<file path="src/rtl/cnn_layer_seq.sv">
// Sequences a multi-layer CNN run over an external conv engine.
// Each layer gets one launch pulse, then a bounded wait for the engine's done
// pulse. The feature-map buffers ping-pong between layers. The classification
// byte of the last layer is latched for display.
//
// Ports:
//   clk_100m     system clock, rising edge
//   rst_btn      synchronous active-high reset
//   start_btn    run request level; a qualified rising edge starts a run
//   eng_done     single-cycle layer-complete pulse from the engine
//   eng_result   classification byte, valid with eng_done on the last layer
//   eng_start    single-cycle layer launch pulse to the engine
//   layer_idx    current layer (0-based), selects weight bank
//   if_rd_sel    feature-map read buffer (0 = if1, 1 = if2)
//   if_wr_sel    feature-map write buffer, always the complement of if_rd_sel
//   busy         run in progress
//   cnn_done     result valid
//   timeout_err  a layer exceeded its cycle budget
//   led_result   last completed classification
module cnn_layer_seq #(
    parameter int unsigned NUM_LAYERS  = 5,
    parameter int unsigned TIMEOUT_CYC = 60000
) (
    input  logic       clk_100m,
    input  logic       rst_btn,
    input  logic       start_btn,
    input  logic       eng_done,
    input  logic [7:0] eng_result,
    output logic       eng_start,
    output logic [2:0] layer_idx,
    output logic       if_rd_sel,
    output logic       if_wr_sel,
    output logic       busy,
    output logic       cnn_done,
    output logic       timeout_err,
    output logic [7:0] led_result
);

    localparam int unsigned CNT_W = (TIMEOUT_CYC > 2) ? $clog2(TIMEOUT_CYC) : 1;
    localparam logic [CNT_W-1:0] CNT_LAST   = CNT_W'(TIMEOUT_CYC - 1);
    localparam logic [2:0]       LAYER_LAST = 3'(NUM_LAYERS - 1);

    typedef enum logic [2:0] {
        IDLE   = 3'd0,
        LAUNCH = 3'd1,
        WAIT   = 3'd2,
        NEXT   = 3'd3,
        FINISH = 3'd4,
        ERROR  = 3'd5
    } state_t;

    state_t           state;
    logic [CNT_W-1:0] wait_cnt;
    logic             start_q;
    // Set once start_btn has been seen low after reset, so a button already
    // held high through reset cannot masquerade as a fresh edge.
    logic             start_arm;
    logic             start_edge;

    assign start_edge = start_btn & ~start_q & start_arm;

    // Sequencer state and registered outputs.
    always_ff @(posedge clk_100m) begin
        if (rst_btn) begin
            state       <= IDLE;
            wait_cnt    <= '0;
            start_q     <= 1'b0;
            start_arm   <= 1'b0;
            eng_start   <= 1'b0;
            layer_idx   <= 3'd0;
            if_rd_sel   <= 1'b0;
            if_wr_sel   <= 1'b1;
            busy        <= 1'b0;
            cnn_done    <= 1'b0;
            timeout_err <= 1'b0;
            led_result  <= 8'd0;
        end else begin
            start_q   <= start_btn;
            eng_start <= 1'b0;
            if (!start_btn) begin
                start_arm <= 1'b1;
            end

            case (state)
                IDLE, FINISH, ERROR: begin
                    if (start_edge) begin
                        state       <= LAUNCH;
                        layer_idx   <= 3'd0;
                        if_rd_sel   <= 1'b0;
                        if_wr_sel   <= 1'b1;
                        cnn_done    <= 1'b0;
                        timeout_err <= 1'b0;
                        eng_start   <= 1'b1;
                        busy        <= 1'b1;
                    end
                end

                LAUNCH: begin
                    state    <= WAIT;
                    wait_cnt <= '0;
                end

                // Done wins over timeout when both land on the terminal cycle.
                WAIT: begin
                    if (eng_done) begin
                        if (layer_idx == LAYER_LAST) begin
                            state      <= FINISH;
                            led_result <= eng_result;
                            cnn_done   <= 1'b1;
                            busy       <= 1'b0;
                        end else begin
                            state <= NEXT;
                        end
                    end else if (wait_cnt == CNT_LAST) begin
                        state       <= ERROR;
                        timeout_err <= 1'b1;
                        busy        <= 1'b0;
                    end else begin
                        wait_cnt <= wait_cnt + CNT_W'(1);
                    end
                end

                // Advance layer and swap ping-pong buffers before relaunch.
                NEXT: begin
                    state     <= LAUNCH;
                    layer_idx <= layer_idx + 3'd1;
                    if_rd_sel <= ~if_rd_sel;
                    if_wr_sel <= if_rd_sel;
                    eng_start <= 1'b1;
                end

                default: begin
                    state <= IDLE;
                    busy  <= 1'b0;
                end
            endcase
        end
    end

endmodule
</file>
<file path="config.mk">
export PLATFORM = asap7
export DESIGN_NAME = cnn_layer_seq
export DESIGN_NICKNAME = d
export VERILOG_FILES = /design/src/rtl/cnn_layer_seq.sv
export SDC_FILE = /design/constraint.sdc
export NUM_CORES = 1
export LEC_CHECK = 0
export BUFFER_PORTS_ARGS = -buffer_cell BUFx2_ASAP7_75t_R
export CAP_MARGIN = 20
export CELL_PAD_IN_SITES_DETAIL_PLACEMENT = 1
export CELL_PAD_IN_SITES_GLOBAL_PLACEMENT = 1
export CORE_AREA = 1 1 8.8 9
export CORNER = TC
export CTS_CLUSTER_DIAMETER = 20
export DETAILED_ROUTE_END_ITERATION = 6
export DIE_AREA = 0 0 9.8 10
export GPL_TIMING_DRIVEN = 1
export PLACE_DENSITY = 0.88
export SETUP_SLACK_MARGIN = 20.0
export SKIP_CTS_REPAIR_TIMING = 1
export SLEW_MARGIN = 30
export SYNTH_ARGS = -nofsm -noshare
export SYNTH_HDL_FRONTEND = slang
export SYNTH_SLANG_ARGS = --single-unit
</file>
<file path="constraint.sdc">
# times in ps, capacitances in fF
create_clock -name clk_100m -period 354 [get_ports clk_100m]
set_input_delay 70.8 -clock clk_100m [delete_from_list [all_inputs] [get_ports clk_100m]]
set_output_delay 70.8 -clock clk_100m [all_outputs]
set_load 1 [all_outputs]
</file>
### Word-level counts from Yosys, hierarchy flattened

Cells that the tools add are included.

| storage, ports and cells | value |
|---|---|
| bits in registers | 38 |
| input bits | 12 |
| output and inout bits | 17 |
| word-level logic and storage cells | 73 |

| operators by class | value |
|---|---|
| $add $sub $neg | 2 |
| equality and inequality tests | 15 |
| multiplexer cells | 26 |
| bitwise gates (word level) | 5 |
| reduce and logical (&&, ||, !) cells | 13 |

Operators with widths:

| cell | number |
|---|---|
| two-way mux 16 bit | 2 |
| case mux 16 bit (2 select lines) | 1 |
| adder 16 x 1 -> 16 bit (second input constant) | 1 |
| == test 16 bit (second input constant) | 1 |
| two-way mux 3 bit | 5 |
| != test 2 bit (second input constant) | 6 |
| case mux 3 bit (4 select lines) | 1 |
| AND reduction 4 bit | 3 |
| two-way mux 1 bit | 10 |
| case mux 1 bit (2 select lines) | 5 |
| == test 3 bit (second input constant) | 3 |
| == test 3 x 2 -> 1 bit (second input constant) | 2 |
| != test 3 bit (second input constant) | 2 |
| case mux 3 bit (2 select lines) | 1 |
| AND reduction 3 bit | 2 |
| nonzero test 2 bit | 3 |
| AND reduction 2 bit | 2 |
| adder 3 x 1 -> 3 bit (second input constant) | 1 |
| == test 3 x 1 -> 1 bit (second input constant) | 1 |
| logical NOT 3 bit | 1 |
| inverter 1 bit | 3 |
| case mux 1 bit (3 select lines) | 1 |
| OR reduction 3 bit | 1 |
| AND 1 bit | 2 |
| OR reduction 2 bit | 1 |

### Logic depth before layout (Yosys ltp)

Gate-level depths: netlist (run 1).

| logic depth | value |
|---|---|
| word-level depth | 5 |
| depth in mapped cells | 8 |
| gate-level depth less buffers | 6 |

### Least setup slack after synthesis (run 1)

Ideal clock, no wire load.

| path | value |
|---|---|
| path type | register to register |
| start point | register wait_cnt[0] |
| end point | register state[2] |
| setup time | 17.8 ps |
| data arrival time | 282.0 ps |
| data required time | 336.2 ps |
| setup slack | 54.3 ps |
| stages on the path, launching flop included | 7 |
| clock period less this slack | 299.7 ps |
| cell sequence | DFFHQNx1 > OR4x1 > OR5x1 > OAI21x1 > BUFx3 > AND5x1 > OA21x2 |

| on the way | value |
|---|---|
| cells in the longest elaborated chain, start to end | 3 |

Ends and longest elaborated chain:

| what | line | source |
|---|---|---|
| from (decl) | 53 | `logic [CNT_W-1:0] wait_cnt;` |
| from (signal assigned) | 119 | `wait_cnt <= wait_cnt + CNT_W'(1);` |
| == test 16 bit | 114 | `end else if (wait_cnt == CNT_LAST) begin` |
| != test 3 bit (no source line) | - |  |
| AND reduction 2 bit (no source line) | - |  |
| to (signal assigned) | 112 | `state <= NEXT;` |
| to (signal assigned) | 115 | `state <= ERROR;` |
| to (signal assigned) | 125 | `state <= LAUNCH;` |
| to (decl) | 52 | `state_t state;` |

Every way passes these cells.
A chain may end at the register's enable or synchronous reset.

### Final worst setup path (run 1)

| path | value |
|---|---|
| start point | register wait_cnt[1] |
| end point | register wait_cnt[5] |

| on the way | value |
|---|---|
| cells in the longest elaborated chain, start to end | 4 |
| elaborated cells between the ends (all ways) | 7 |
| those cells by class | add/sub: 1; eq/ne: 2; mux: 3; reduce/logical: 1 |

Ends and longest elaborated chain:

| what | line | source |
|---|---|---|
| adder 16 x 1 -> 16 bit | 119 |  |
| two-way mux 16 bit | 114 |  |
| two-way mux 16 bit | 105 | `if (eng_done) begin` |
| case mux 16 bit (2 select lines) | 84 | `case (state)` |

Parallel ways exist; a longest one is shown, timed or not. The select of a mux whose other input is x is not followed.

==> reports/results.txt, run 1 <==
The share of the synthesized area in compound gates (AO/OA/AOI/OAI) was 0.202; the share of the clock period used by the worst path was 0.909. The die covers 98.0 sq um. The library cell used most frequently in the layout, excluding fill and tap cells, is DFFHQNx1. The adder and majority cell fraction of the synthesized area was 0. The highest achievable clock rate is 3.11 GHz. At the worst endpoint, the arrival time is 364 ps. The layout net count is 250, and the routed wire length is 446 um. In this run the deepest clock path goes through 2 buffers. The synthesized design contains 38 register bits. The run gives 27.5 nW as the static leakage power. The endpoint identified for the worst register-to-register timing path is wait_cnt[5]. The floorplan has 29 rows.

The post-route standard cell area excluding fillers was 29.9 sq um. After detailed routing, the average wire length per cell comes to 1.51 um. Setup violations remaining at the end of the flow were counted as 0. After technology mapping, the gate count stands at 207.

For the worst flop-to-flop path, the logic depth is 7. The H-tree was split into 2 levels. In this run the power spent charging and discharging nets is 0.0825 mW. The number of clock buffers added by TritonCTS is 5.

After synthesis, the mean cell area works out to 0.125 sq um. The run gives 0.429 as the share of the yosys chip area belonging to registers. After detailed placement, the total cell area comes to 29.2 sq um. Summed over all nets, wire length on M3 after detailed routing comes to 228 um.

After clock tree synthesis, the clock-pin slew on the worst setup and hold paths is 35 ps. In this run the power density over the cells is 8950 mW/mm^2. Peak ir drop on the vdd network: 1.90 mV.

The startpoint identified for the worst hold timing path is start_btn. In this run the count of I/O pins placed on the die edge is 29. Counting every sink on the clock net gives 38. The clock arrives with 5.24 ps of skew. The HPWL after detailed placement is 340 um.

The synthesized netlist net count is 219. Setup repair after global routing left no endpoint under its margin. The fraction of synthesized cell area in xor and xnor cells was 0.0254.

The floorplan step set the die width to 9.80 um. The clock network fraction of design power was 0.229. The launch instance of the worst register-to-register path is wait_cnt[1]. The area of the core was 60.5 sq um. The number of filler cells placed in the layout was 432. The vertical die dimension was 10 um. The clock reaches the later pin of the worst-skew pair after 52 ps. Maximum number of pins on one net before global-route repair: 18. The detailed router placed 1775 vias in this run.

Register share of total power: 0.546. For the final routed database, the setup TNS stands at 0 ps. The worst hold path was traced through 2 stages. Global routing finished with a remaining overflow of 0. The most critical setup path has its startpoint at wait_cnt[1].

The layout cell share with drive strength beyond 1 was 0.315. For this block, wires on M2 add up to 175 um. The share of Yosys cell area claimed by the top area cell type is 0.429. The critical path capture point type was a register. The run gives 0 as the number of inserted diodes. In this run the clock root is driven by a BUFx2. For the weighted congestion at the end of routability-driven global placement, the log shows 0.506.

The tools report the end point of the most critical hold path as start_arm. Buffers placed on the I/O ports in this run total 28. Summing internal, switching and leakage power gives 0.267 mW. For the cell-internal power, the log shows 0.185 mW. The first global-routing pass estimated 755 um of wire. TritonCTS built the clock tree.

In this run the remaining antenna-violating nets after routing total 0. The top cell family by delay on the critical path is simple AND/OR/NAND/NOR gates. Traced cell by cell, the critical path runs through OR4x1 -> OR5x1 -> OAI21x1 -> BUFx3 -> AO21x1 -> XOR2x2 -> AND2x2. The run gives 0.562 as the relative max-transition margin. The logs give 0.427 for the initial core utilization and 3 for the length of the first detailed-routing pass in iterations.

Including well taps, the total number of placed cells is 287. Using the TritonRoute via totals, the vias-per-cell ratio works out to 6.00. The synthesized-area fraction occupied by and/or/nand/nor cells came out at 0.259.

Counting I/O delays and the setup requirement, the final critical path takes 322 ps. The number of different library cells used by synthesis comes to 25. The remaining design rule violation count was 0; the actual slew at the worst max-slew pin was 140 ps.

For the DRC violation total after the first TritonRoute iteration, the log shows 30. For the worst setup path, the data required time is 396 ps. The library cells used most frequently in the layout, excluding fill and tap cells, are DFFHQNx1 (38), INVx1 (33), BUFx2 (33), NAND2x1 (22), AO21x1 (18). For the count of synthesis-stage warnings from yosys, the log shows 1.

The highest signal layer in the routed design was M5. The logs give 0.225 for the combinational share of power and 0 for the max-cap check violation count. Number of global-route vias before repair: 1781. The number of hold-slack violations in the final timing report was 0; the relative area change from synthesis to final layout was 15.8%.

Along the worst path, the maximum fanout reaches 10. For the max-slew violation count, the log shows 0. The delay contributed by the slowest stage of the critical path is 66 ps, and the number of cells in the finished layout apart from fillers is 296.

In this run the register-to-register setup slack is 32 ps. Ranked by total cell area, the synthesized netlist is headed by DFFHQNx1 (43%), NAND2x1 (7.5%), AO21x1 (6.1%). After synthesis, the largest family of logic cells by area is simple AND/OR/NAND/NOR gates. The path class of the tightest hold or removal check is primary input to register. For the global routing usage summed across all routing layers, the log shows 0.0598. Count of buffering cells on the critical path with inverters included: 1. The library cell occupying the most area in the post-synthesis netlist was DFFHQNx1. The run finished with clean final reports.

The slowest cell on the critical path is DFFHQNx1. The worst setup path is launched from a register. The switching power share of the total was 0.308; the M4 wirelength from detailed routing was 22 um.

Kind of critical path: register to register. After synthesis the cells add up to 25.8 sq um.
==> cell families after synthesis <==
kind of cell | count (synthesis)
xor+xnor | 4
flops | 38
buf+inv | 43
compound gates | 49
simple gates | 73
==> cells in the mapped netlist <==
library cell,n
XNOR2x2,1
AND4x1,1
XNOR2x1,1
BUFx3,1
NAND2x1,22
AND3x1,11
OA211x2,11
AND2x4,1
OR2x2,6
BUFx2,9
AND5x1,2
AND2x2,5
AOI211x1,2
OA21x2,6
AND3x2,2
OAI21x1,5
OR4x1,5
OR3x1,10
XOR2x2,2
DFFHQNx1,38
AO21x1,18
INVx1,33
NOR2x1,6
OR5x1,2
AOI21x1,7
==> worst register-to-register path, delay by kind of cell (launching register included) <==
| kind | cells | stage delay (ps) |
|---|---|---|
| compound gates | 2 | 58 |
| flops | 1 | 66 |
| xor+xnor | 1 | 26 |
| simple gates | 3 | 128 |
| buf+inv | 1 | 35 |
==> final cells by class <==
class	count	area, sq um	share of cell area
flip-flops and latches	38	11.1	0.371
clock buffers	6	0.481	0.0161
clock inverters	1	0.0729	0.00244
well taps	58	1.69	0.0566
inverters	33	1.44	0.0483
multi-input cells	126	12.6	0.420
repair buffers	34	2.57	0.0859
==> power groups by stage <==
| stage | clock [mW] | sequential, mW | combinational, mW |
|---|---|---|---|
| global placement | 0 | 0.152 | 0.0591 |
| finish | 0.0613 | 0.146 | 0.0602 |
| detailed placement | 0 | 0.152 | 0.0596 |
| floorplan | 0 | 0.150 | 0.0537 |
| global route | 0.0660 | 0.147 | 0.0639 |
| CTS | 0.0633 | 0.146 | 0.0596 |
==> metal layers <==
| metal | GRT usage | vias to the layer above |
|---|---|---|
| M1 | - | 746 |
| M2 | 0.120 | 951 |
| M3 | 0.122 | 52 |
| M4 | 0.0218 | 26 |
| M5 | 0.0271 | 0 |
| M6 | 0 | 0 |
| M7 | 0 | - |
==> worst max-delay path by stage <==
stage                        to  slack [ps]  depth (start not counted)
floorplan              state[2]          54                          6
global placement    wait_cnt[5]          36                          7
detailed placement  wait_cnt[5]          30                          7
CTS                 wait_cnt[5]          30                          7
global route        wait_cnt[5]          21                          7
finish              wait_cnt[5]          32                          7
==> flip-flops by register name (all words and copies together) (netlist names) <==
name	cells
start_arm	1
if_rd_sel	1
state	3
wait_cnt	16
cnn_done	1
start_q	1
timeout_err	1
layer_idx	3
if_wr_sel	1
eng_start	1
led_result	8
busy	1
==> metrics by stage <==
step	worst slack [ps]	hold slack, ps	util
after CTS	29.5	26.4	0.491
final	32.3	28.5	0.494
after global placement	36.1	53.2	0.482
after floorplan	54.3	52.0	-
after global routing	21.2	24.3	0.494
after detailed placement	30.4	54.8	0.482
Power figures use the tool's default switching activity.
==> run 2, diff against run 1 <==
Settings changed: CORE_AREA 1 1 8.8 9 to 1 1 9.2 9.4, DIE_AREA 0 0 9.8 10 to 0 0 10.2 10.4, PLACE_DENSITY 0.88 to 0.85.
Clock period 354 ps to 261 ps, I/O delays scaled along.
==> reports/results.txt, run 2 (synthesis gave the netlist of run 1 again) <==
Clock-pin transition on the worst setup and hold timing paths: 35 ps (about the same). The layout net count came out at 294 (+18%). The highest achievable clock rate is 3.38 GHz (+8.9%). The number of cells in the finished layout apart from fillers was 343 (+16%); the initial core utilization was 0.391 (-0.0361).

The actual slew at the worst max-slew pin came out at 77.7 ps (-62.5 ps). The endpoint identified for the worst register-to-register timing path is wait_cnt[5]. The number of instances on the worst hold path is 2 (unchanged). The run gives 66.0 sq um (+9.2%) as the area of the core.

The number of global-route vias before repair was 2000 (+12%); the number of inserted diodes was 0 (unchanged). The quantity of I/O buffers inserted on ports was 28 (unchanged). The relative max-transition margin was 0.757 (+0.195).

TritonCTS sink count: 38 (unchanged). TritonCTS built the clock tree. Number of filler cells placed in the layout: 488 (+13%). Top register by number of flip-flops: wait_cnt.

The tools report the remaining antenna violation count as 0 (unchanged). The end point of the most critical hold path is start_arm. The checks that failed: negative setup slack. The top cell types in the final layout, fill and taps aside, are BUFx3 (45), DFFHQNx1 (38), BUFx2 (33), INVx1 (30), NAND2x1 (19). The HPWL after detailed placement came out at 382 um (+12%). The total power divided by cell area works out to 12100 mW/mm^2 (+35%). The maximum number of pins on one net before global-route repair was 18 (unchanged). The highest net fanout along the worst path is 6 (-4), and the sequential cell area is 11.1 sq um (unchanged). The tools report the cell-internal power as 0.293 mW (+58%). The switching power share of the total was 0.301 (-0.00771). The run gives 0.525 (+3.8%) as the weighted congestion at the end of routability-driven global placement.

Kind of critical path: register to register. The peak ir drop on the vdd network was 3.17 mV (+67%). The worst setup path is launched from a register.

The run gives 322 (+12%) as the number of placed instances, taps included. The average via count per standard cell was 5.92 (-1.4%). The total I/O pin count came out at 29 (unchanged). The signal on the critical path passes through OR4x1 -> OR5x1 -> OAI21x1 -> BUFx3 -> AO21x1 -> XOR2x2 -> AND2x2. In this run the critical register-to-register path is launched from wait_cnt[3]. The startpoint identified for the worst hold timing path is start_btn. Sum of routed wire segments on M2: 212 um (+21%). Among all stages on the critical path, the largest delay is contributed by DFFHQNx1. The length of the first detailed-routing pass in iterations was 2 (-1). The run gives 827 um (+9.5%) as the wire length of the first global-routing pass. The worst-case clock buffer depth was 2 (unchanged).

For the post-layout utilization of the core, the log shows 0.525 (+0.0306). The min-delay analysis places its worst path in the category primary input to register. The tools report the net switching power of the design as 0.126 mW (+53%).

The run gives 106 sq um (+8.2%) as the die outline area. The M4 wirelength from detailed routing is 24 um (+9.1%). The total via count in the routed design is 2029 (+14%), and the post-route standard cell area excluding fillers is 34.7 sq um (+16%). The largest registers in the layout are wait_cnt: 16 flops, led_result: 8 flops.

The run gives 0.232 (+0.003) as the clock network fraction of design power. The logs give -34.5 ps (-66.8 ps) for the final worst setup slack and 282 um (+24%) for the M3 routed wirelength. The max-slew violation count was 0 (unchanged); the post-detailed-route wirelength per cell was 1.58 um (+5.1%). The flip-flop count of the largest register, all copies and words added was 16 (unchanged). Delay contributed by the slowest stage of the critical path: 60 ps (-6 ps). The tools report the global route total overflow as 0 (unchanged).

The run gives 32.2 sq um (+11%) as the instance area after placement. The footprint of the multi-input gates is 12.9 sq um (+2.9%), and the CTS buffer count is 5 (unchanged). Setup repair after global routing could not meet its margin everywhere.

The global routing usage summed across all routing layers is 0.0608 (+0.00105). The setup slack of the most critical reg-to-reg path is -34 ps (-67 ps). The row count is 30 (+3.4%), and the endpoint required time on the critical path is 306 ps (-90 ps). The data arrival time of the critical path was 341 ps (-23 ps). Final critical path time including I/O delays and setup: 295 ps (-26.2 ps). The run gives 2 (unchanged) as the number of H-tree levels.

The vertical die dimension is 10.4 um (+4.0%), and the static leakage power is 37.6 nW (+37%). The run finished, with violations left. The routed wire length was 543 um (+22%); the die extent in x was 10.2 um (+4.1%).

For the worst setup slack after placement, the log shows -39.3 ps (-69.7 ps). For the DRC violation total after the first TritonRoute iteration, the log shows 21 (-30%). Most common cell after layout, fill and taps aside: BUFx3. The share of the clock period used by the worst path came out at 1.13 (+0.223). For the worst-case clock skew, the log shows 4.75 ps (-0.486 ps). The cell depth of the worst flop-to-flop path came out at 7 (unchanged). The cell sitting at the root of the clock tree is a BUFx2.

The remaining design rule violation count is 0 (unchanged). The max-cap check violation count is 0 (unchanged). For the final-report setup violation count, the log shows 19 (+19).

The number of hold-slack violations in the final timing report was 0 (unchanged). The combinational share of power is 0.308 (+0.083). Clock latency on the worst-skew pair: 53 ps (about the same). The relative area change from synthesis to final layout is 34.3%. The register share of total power came out at 0.460 (-0.086).

The critical path capture point type is a register. The layout cell share with drive strength beyond 1 is 0.452 (+0.137).
[run 2: cell types whose count changed in the layout (fill, tap and decap cells not counted)]
cell     change
AND5x2       +1
BUFx3       +39
NAND2x2      +3
AO21x2       +1
INVx2        +2
AO21x1       -1
BUFx4f       +2
INVx1        -3
NAND2x1      -3
AND5x1       -1
BUFx6f       +5
[run 2: layer usage]
layer | up-vias | share of wire | global-route usage
M1 | 835 | - | -
M2 | 1100 | 0.39 | 0.121
M3 | 67 | 0.52 | 0.127
M4 | 27 | 0.044 | 0.0185
M5 | 0 | 0.042 | 0.0294
M6 | 0 | 0 | 0
M7 | - | 0 | 0
[run 2: worst max-delay path by stage]
stage,end,cells past startpoint,startpoint
after floorplan,wait_cnt[10],6,wait_cnt[0]
after CTS,wait_cnt[5],7,wait_cnt[0]
final,wait_cnt[5],7,wait_cnt[3]
after detailed placement,wait_cnt[5],7,wait_cnt[0]
after global placement,wait_cnt[5],7,wait_cnt[0]
after global routing,wait_cnt[8],6,wait_cnt[3]
[run 2: final cells by class]
type                       count  share of cell area
clock buffer                   8              0.0206
tap                           60              0.0505
sequential                    38               0.320
timing repair buffer          78               0.193
multi-input combinational    126               0.373
inverter                      33              0.0433
[run 2: critical path, delay by kind of cell, from the launching register on]
| family | cells | cell delay (ps) |
|---|---|---|
| and+or+nand+nor | 3 | 116 |
| DFF | 1 | 60 |
| AOI/OAI and AO/OA | 2 | 54 |
| buffers and inverters | 1 | 31 |
| xor gates and xnor gates | 1 | 26 |
[run 2: power groups by stage]
| stage | Clock [mW] | Combinational [mW] | Sequential [mW] |
|---|---|---|---|
| 2_1_floorplan | 0 | 0.0728 | 0.203 |
| 3_3_place_gp | 0 | 0.108 | 0.200 |
| 3_5_place_dp | 0 | 0.110 | 0.201 |
| 4_1_cts | 0.0989 | 0.111 | 0.193 |
| 5_1_grt | 0.104 | 0.134 | 0.193 |
| 6_report | 0.0974 | 0.129 | 0.193 |
[run 2: per-stage QoR]
stage | TNS [ps] | power, mW | hold WS [ps]
3_5_place_dp | -426 | 0.310 | 54.1
4_1_cts | -506 | 0.402 | 8.16
6_report | -466 | 0.419 | 10.2
3_3_place_gp | -330 | 0.309 | 52.5
5_1_grt | -641 | 0.431 | 5.79
2_1_floorplan | -388 | 0.276 | 48.9
==> run 3, diff against run 2 <==
Settings changed: ABC_AREA from default to 1, CORE_AREA 1 1 9.2 9.4 to 1 1 10.2 10.4, CTS_CLUSTER_SIZE from default to 12, DIE_AREA 0 0 10.2 10.4 to 0 0 11.2 11.4.
==> reports/results.txt, run 3 <==
The CTS buffer count was 5 (unchanged). The global routing usage summed across all routing layers came out at 0.0653 (+0.00451). By area the synthesized netlist is led by DFFHQNx1 (33%), NAND2x1 (14%), AOI21x1 (12%).

Initial core utilization: 0.398 (+0.00742). In the synthesized netlist the dominant register cell turns out to be DFFHQNx1. The total power divided by cell area was 13100 mW/mm^2 (+8.2%); the share of the yosys chip area belonging to registers was 0.332 (-0.0971).

The critical path is of the register to register type. The run gives 0.676 (-0.0809) as the relative max-transition margin. The cell sitting at the root of the clock tree is a BUFx2. Layout cell share with drive strength beyond 1: 0.352 (-0.100).

In the final layout, the registers with the most flip-flops are wait_cnt: 16 flops, led_result: 8 flops. Final-report setup violation count: 3 (-16). For the worst-case clock buffer depth, the log shows 2 (unchanged). The worst hold path belongs to the class primary input to register.

The maximum number of pins on one net before global-route repair is 23 (+5), and the synthesized flop and latch total is 38 (unchanged). The tools report the TritonCTS sink count as 38 (unchanged). The share of the clock period used by the worst path works out to 1.00 (-0.128). The final reports fail on negative setup slack.

The DRC violation total after the first TritonRoute iteration is 26 (+24%). Flip-flop count of the largest register, all copies and words added: 16 (unchanged). The clock latency on the worst-skew pair was 55 ps (+2 ps); the layout net count was 349 (+19%).

The remaining design rule violation count is 0 (unchanged). The launch point of the critical path was wait_cnt[7]. The max-cap check violation count was 0 (unchanged). The startpoint identified for the worst hold timing path is start_btn.

The vertical die dimension came out at 11.4 um (+9.6%). Average via count per standard cell: 5.85 (-1.2%). The share of Yosys cell area claimed by the top area cell type is 0.332 (-0.0971), and the data arrival time of the critical path is 302 ps (-39 ps). The tools report the number of hold-slack violations in the final timing report as 0 (unchanged).

The run gives 0 (unchanged) as the remaining antenna violation count. The number of unique standard cell types used by synthesis was 26 (+4.0%); the final worst setup slack was -1.05 ps (+33.4 ps). The die extent in x works out to 11.2 um (+9.8%). The final critical path time including I/O delays and setup is 262 ps (-33.4 ps), and the post-synthesis cell count is 280 (+35%). The most frequent cell after synthesis was NAND2x1.

The run gives 39.6 nW (+5.4%) as the static leakage power. The global route total overflow was 0 (unchanged). The weighted congestion at the end of routability-driven global placement came out at 0.552 (+5.0%). The library cell occupying the most area in the post-synthesis netlist is DFFHQNx1. The count of synthesis-stage warnings from yosys is 1 (unchanged). wait_cnt holds more flip-flops than any other register.

Mean area per synthesized cell: 0.119 sq um (-4.4%). Leaving out fill and tap cells, the most frequent cells in the layout are NAND2x1 (46), INVx1 (44), DFFHQNx1 (37), AOI21x1 (33), BUFx2 (33). For the number of global-route vias before repair, the log shows 2518 (+26%). The tools report the highest achievable clock rate as 3.82 GHz (+13%). The flow ran to the end, but the final reports show violations. The tools report the number of inserted diodes as 0 (unchanged). The total I/O pin count came out at 29 (unchanged).

The actual slew at the worst max-slew pin was 104 ps (+25.9 ps); the number of H-tree levels was 2 (unchanged). The run gives 3.85 mV (+21%) as the peak ir drop on the vdd network. The tools report the endpoint required time on the critical path as 301 ps (-5 ps). Setup repair after global routing could not meet its margin everywhere.

For the max-slew violation count, the log shows 0 (unchanged). The commonest cells after synthesis are NAND2x1 (53), INVx1 (45), DFFHQNx1 (38), AOI21x1 (33), NOR2x1 (28). The relative area change from synthesis to final layout was 23.2%; the worst-case clock skew was 5.72 ps (+0.962 ps). The quantity of I/O buffers inserted on ports works out to 28 (unchanged). STA classifies the critical path startpoint as a register. The tools report the row count as 34 (+13%). For the synthesized netlist net count, the log shows 292 (+33%). The startpoint identified for the worst register-to-register timing path is wait_cnt[7].

The clock-pin transition on the worst setup and hold timing paths works out to 41 ps (+5 ps). The HPWL after detailed placement came out at 501 um (+31%). Most common cell after layout, fill and taps aside: NAND2x1. The total via count in the routed design is 2374 (+17%). The tools report the critical path capture point type as a register. The highest net fanout along the worst path came out at 15 (+9). The logs give 3 (+1) for the length of the first detailed-routing pass in iterations and 33.4 sq um (+29%) for the post-synthesis instance area. TritonCTS built the clock tree. For the routed wire length, the log shows 689 um (+27%). The tools report the wire length of the first global-routing pass as 1110 um (+34%). For the post-layout utilization of the core, the log shows 0.491 (-0.0343). The die outline area came out at 128 sq um (+20%).

The tools report the setup total negative slack as -1.98 ps (+464 ps). Proportion of synthesized flip-flops having asynchronous set or reset: 0 (unchanged). Post-detailed-route wirelength per cell: 1.70 um (+7.2%). The tools report the area of the core as 83.8 sq um (+27%).
-- run 3: cell type report --
cell class,instances,area (sq um)
Inverter,46,2.04
Fill cell,585,42.7
Timing Repair Buffer,59,5.04
Tap cell,68,1.98
Clock buffer,7,1.01
Sequential cell,38,11.1
Multi-Input combinational cell,187,19.8
Clock inverter,1,0.102
-- run 3: report_power, final --
part	switching, mW	internal [mW]	total, mW
Combinational	0.124	0.0802	0.205
Clock	0.0657	0.0760	0.142
Sequential	0.00571	0.186	0.192
-- run 3: kinds of logic (layout without fill, tap and decap cells) --
group,Yosys count,after routing,synth area share
buf+inv,55,113,0.0909
compound gates,73,73,0.242
simple gates,109,109,0.311
flops,38,38,0.332
xor+xnor,5,5,0.0240
-- run 3: final timing paths --
kind                   to  slack (ps)  cells past startpoint
max          wait_cnt[13]          -1                      8
min               start_q          16                      3
max reg2reg  wait_cnt[13]          -1                      8
min reg2reg      cnn_done          51                      1
-- run 3: worst max-delay path: stages (launching register included) --
cell and delay, ps:
DFFHQNx2 80, NAND2x1 24, NOR2x1 17, NAND3x1 23, OAI21x1 27, NAND2x2 22, BUFx12f 25, NAND2x1 12
AOI21x1 12
-- run 3: routing by layer --
metal | wire (um) | track usage | share of wire | up-vias
M7 | 0 | 0 | 0 | -
M6 | 0 | 0 | 0 | 0
M5 | 12 | 0.0172 | 0.017 | 0
M4 | 41 | 0.0225 | 0.060 | 16
M3 | 362 | 0.139 | 0.53 | 72
M2 | 273 | 0.137 | 0.40 | 1293
M1 | - | - | - | 993
-- run 3: stage by stage --
step / instances / instance area [sq um] / power [mW] / setup WS [ps] / hold WS, ps
after global routing: 406 / 41.1 / 0.554 / -10.4 / 13.8
final: 406 / 41.1 / 0.538 / -1.05 / 15.7
after floorplan: 280 / 33.6 / 0.363 / -23.2 / 50.4
after CTS: 400 / 40.0 / 0.516 / -9.53 / 13.6
after global placement: 392 / 38.9 / 0.378 / 4.35 / 52.3
after detailed placement: 392 / 38.9 / 0.380 / 1.80 / 53.3
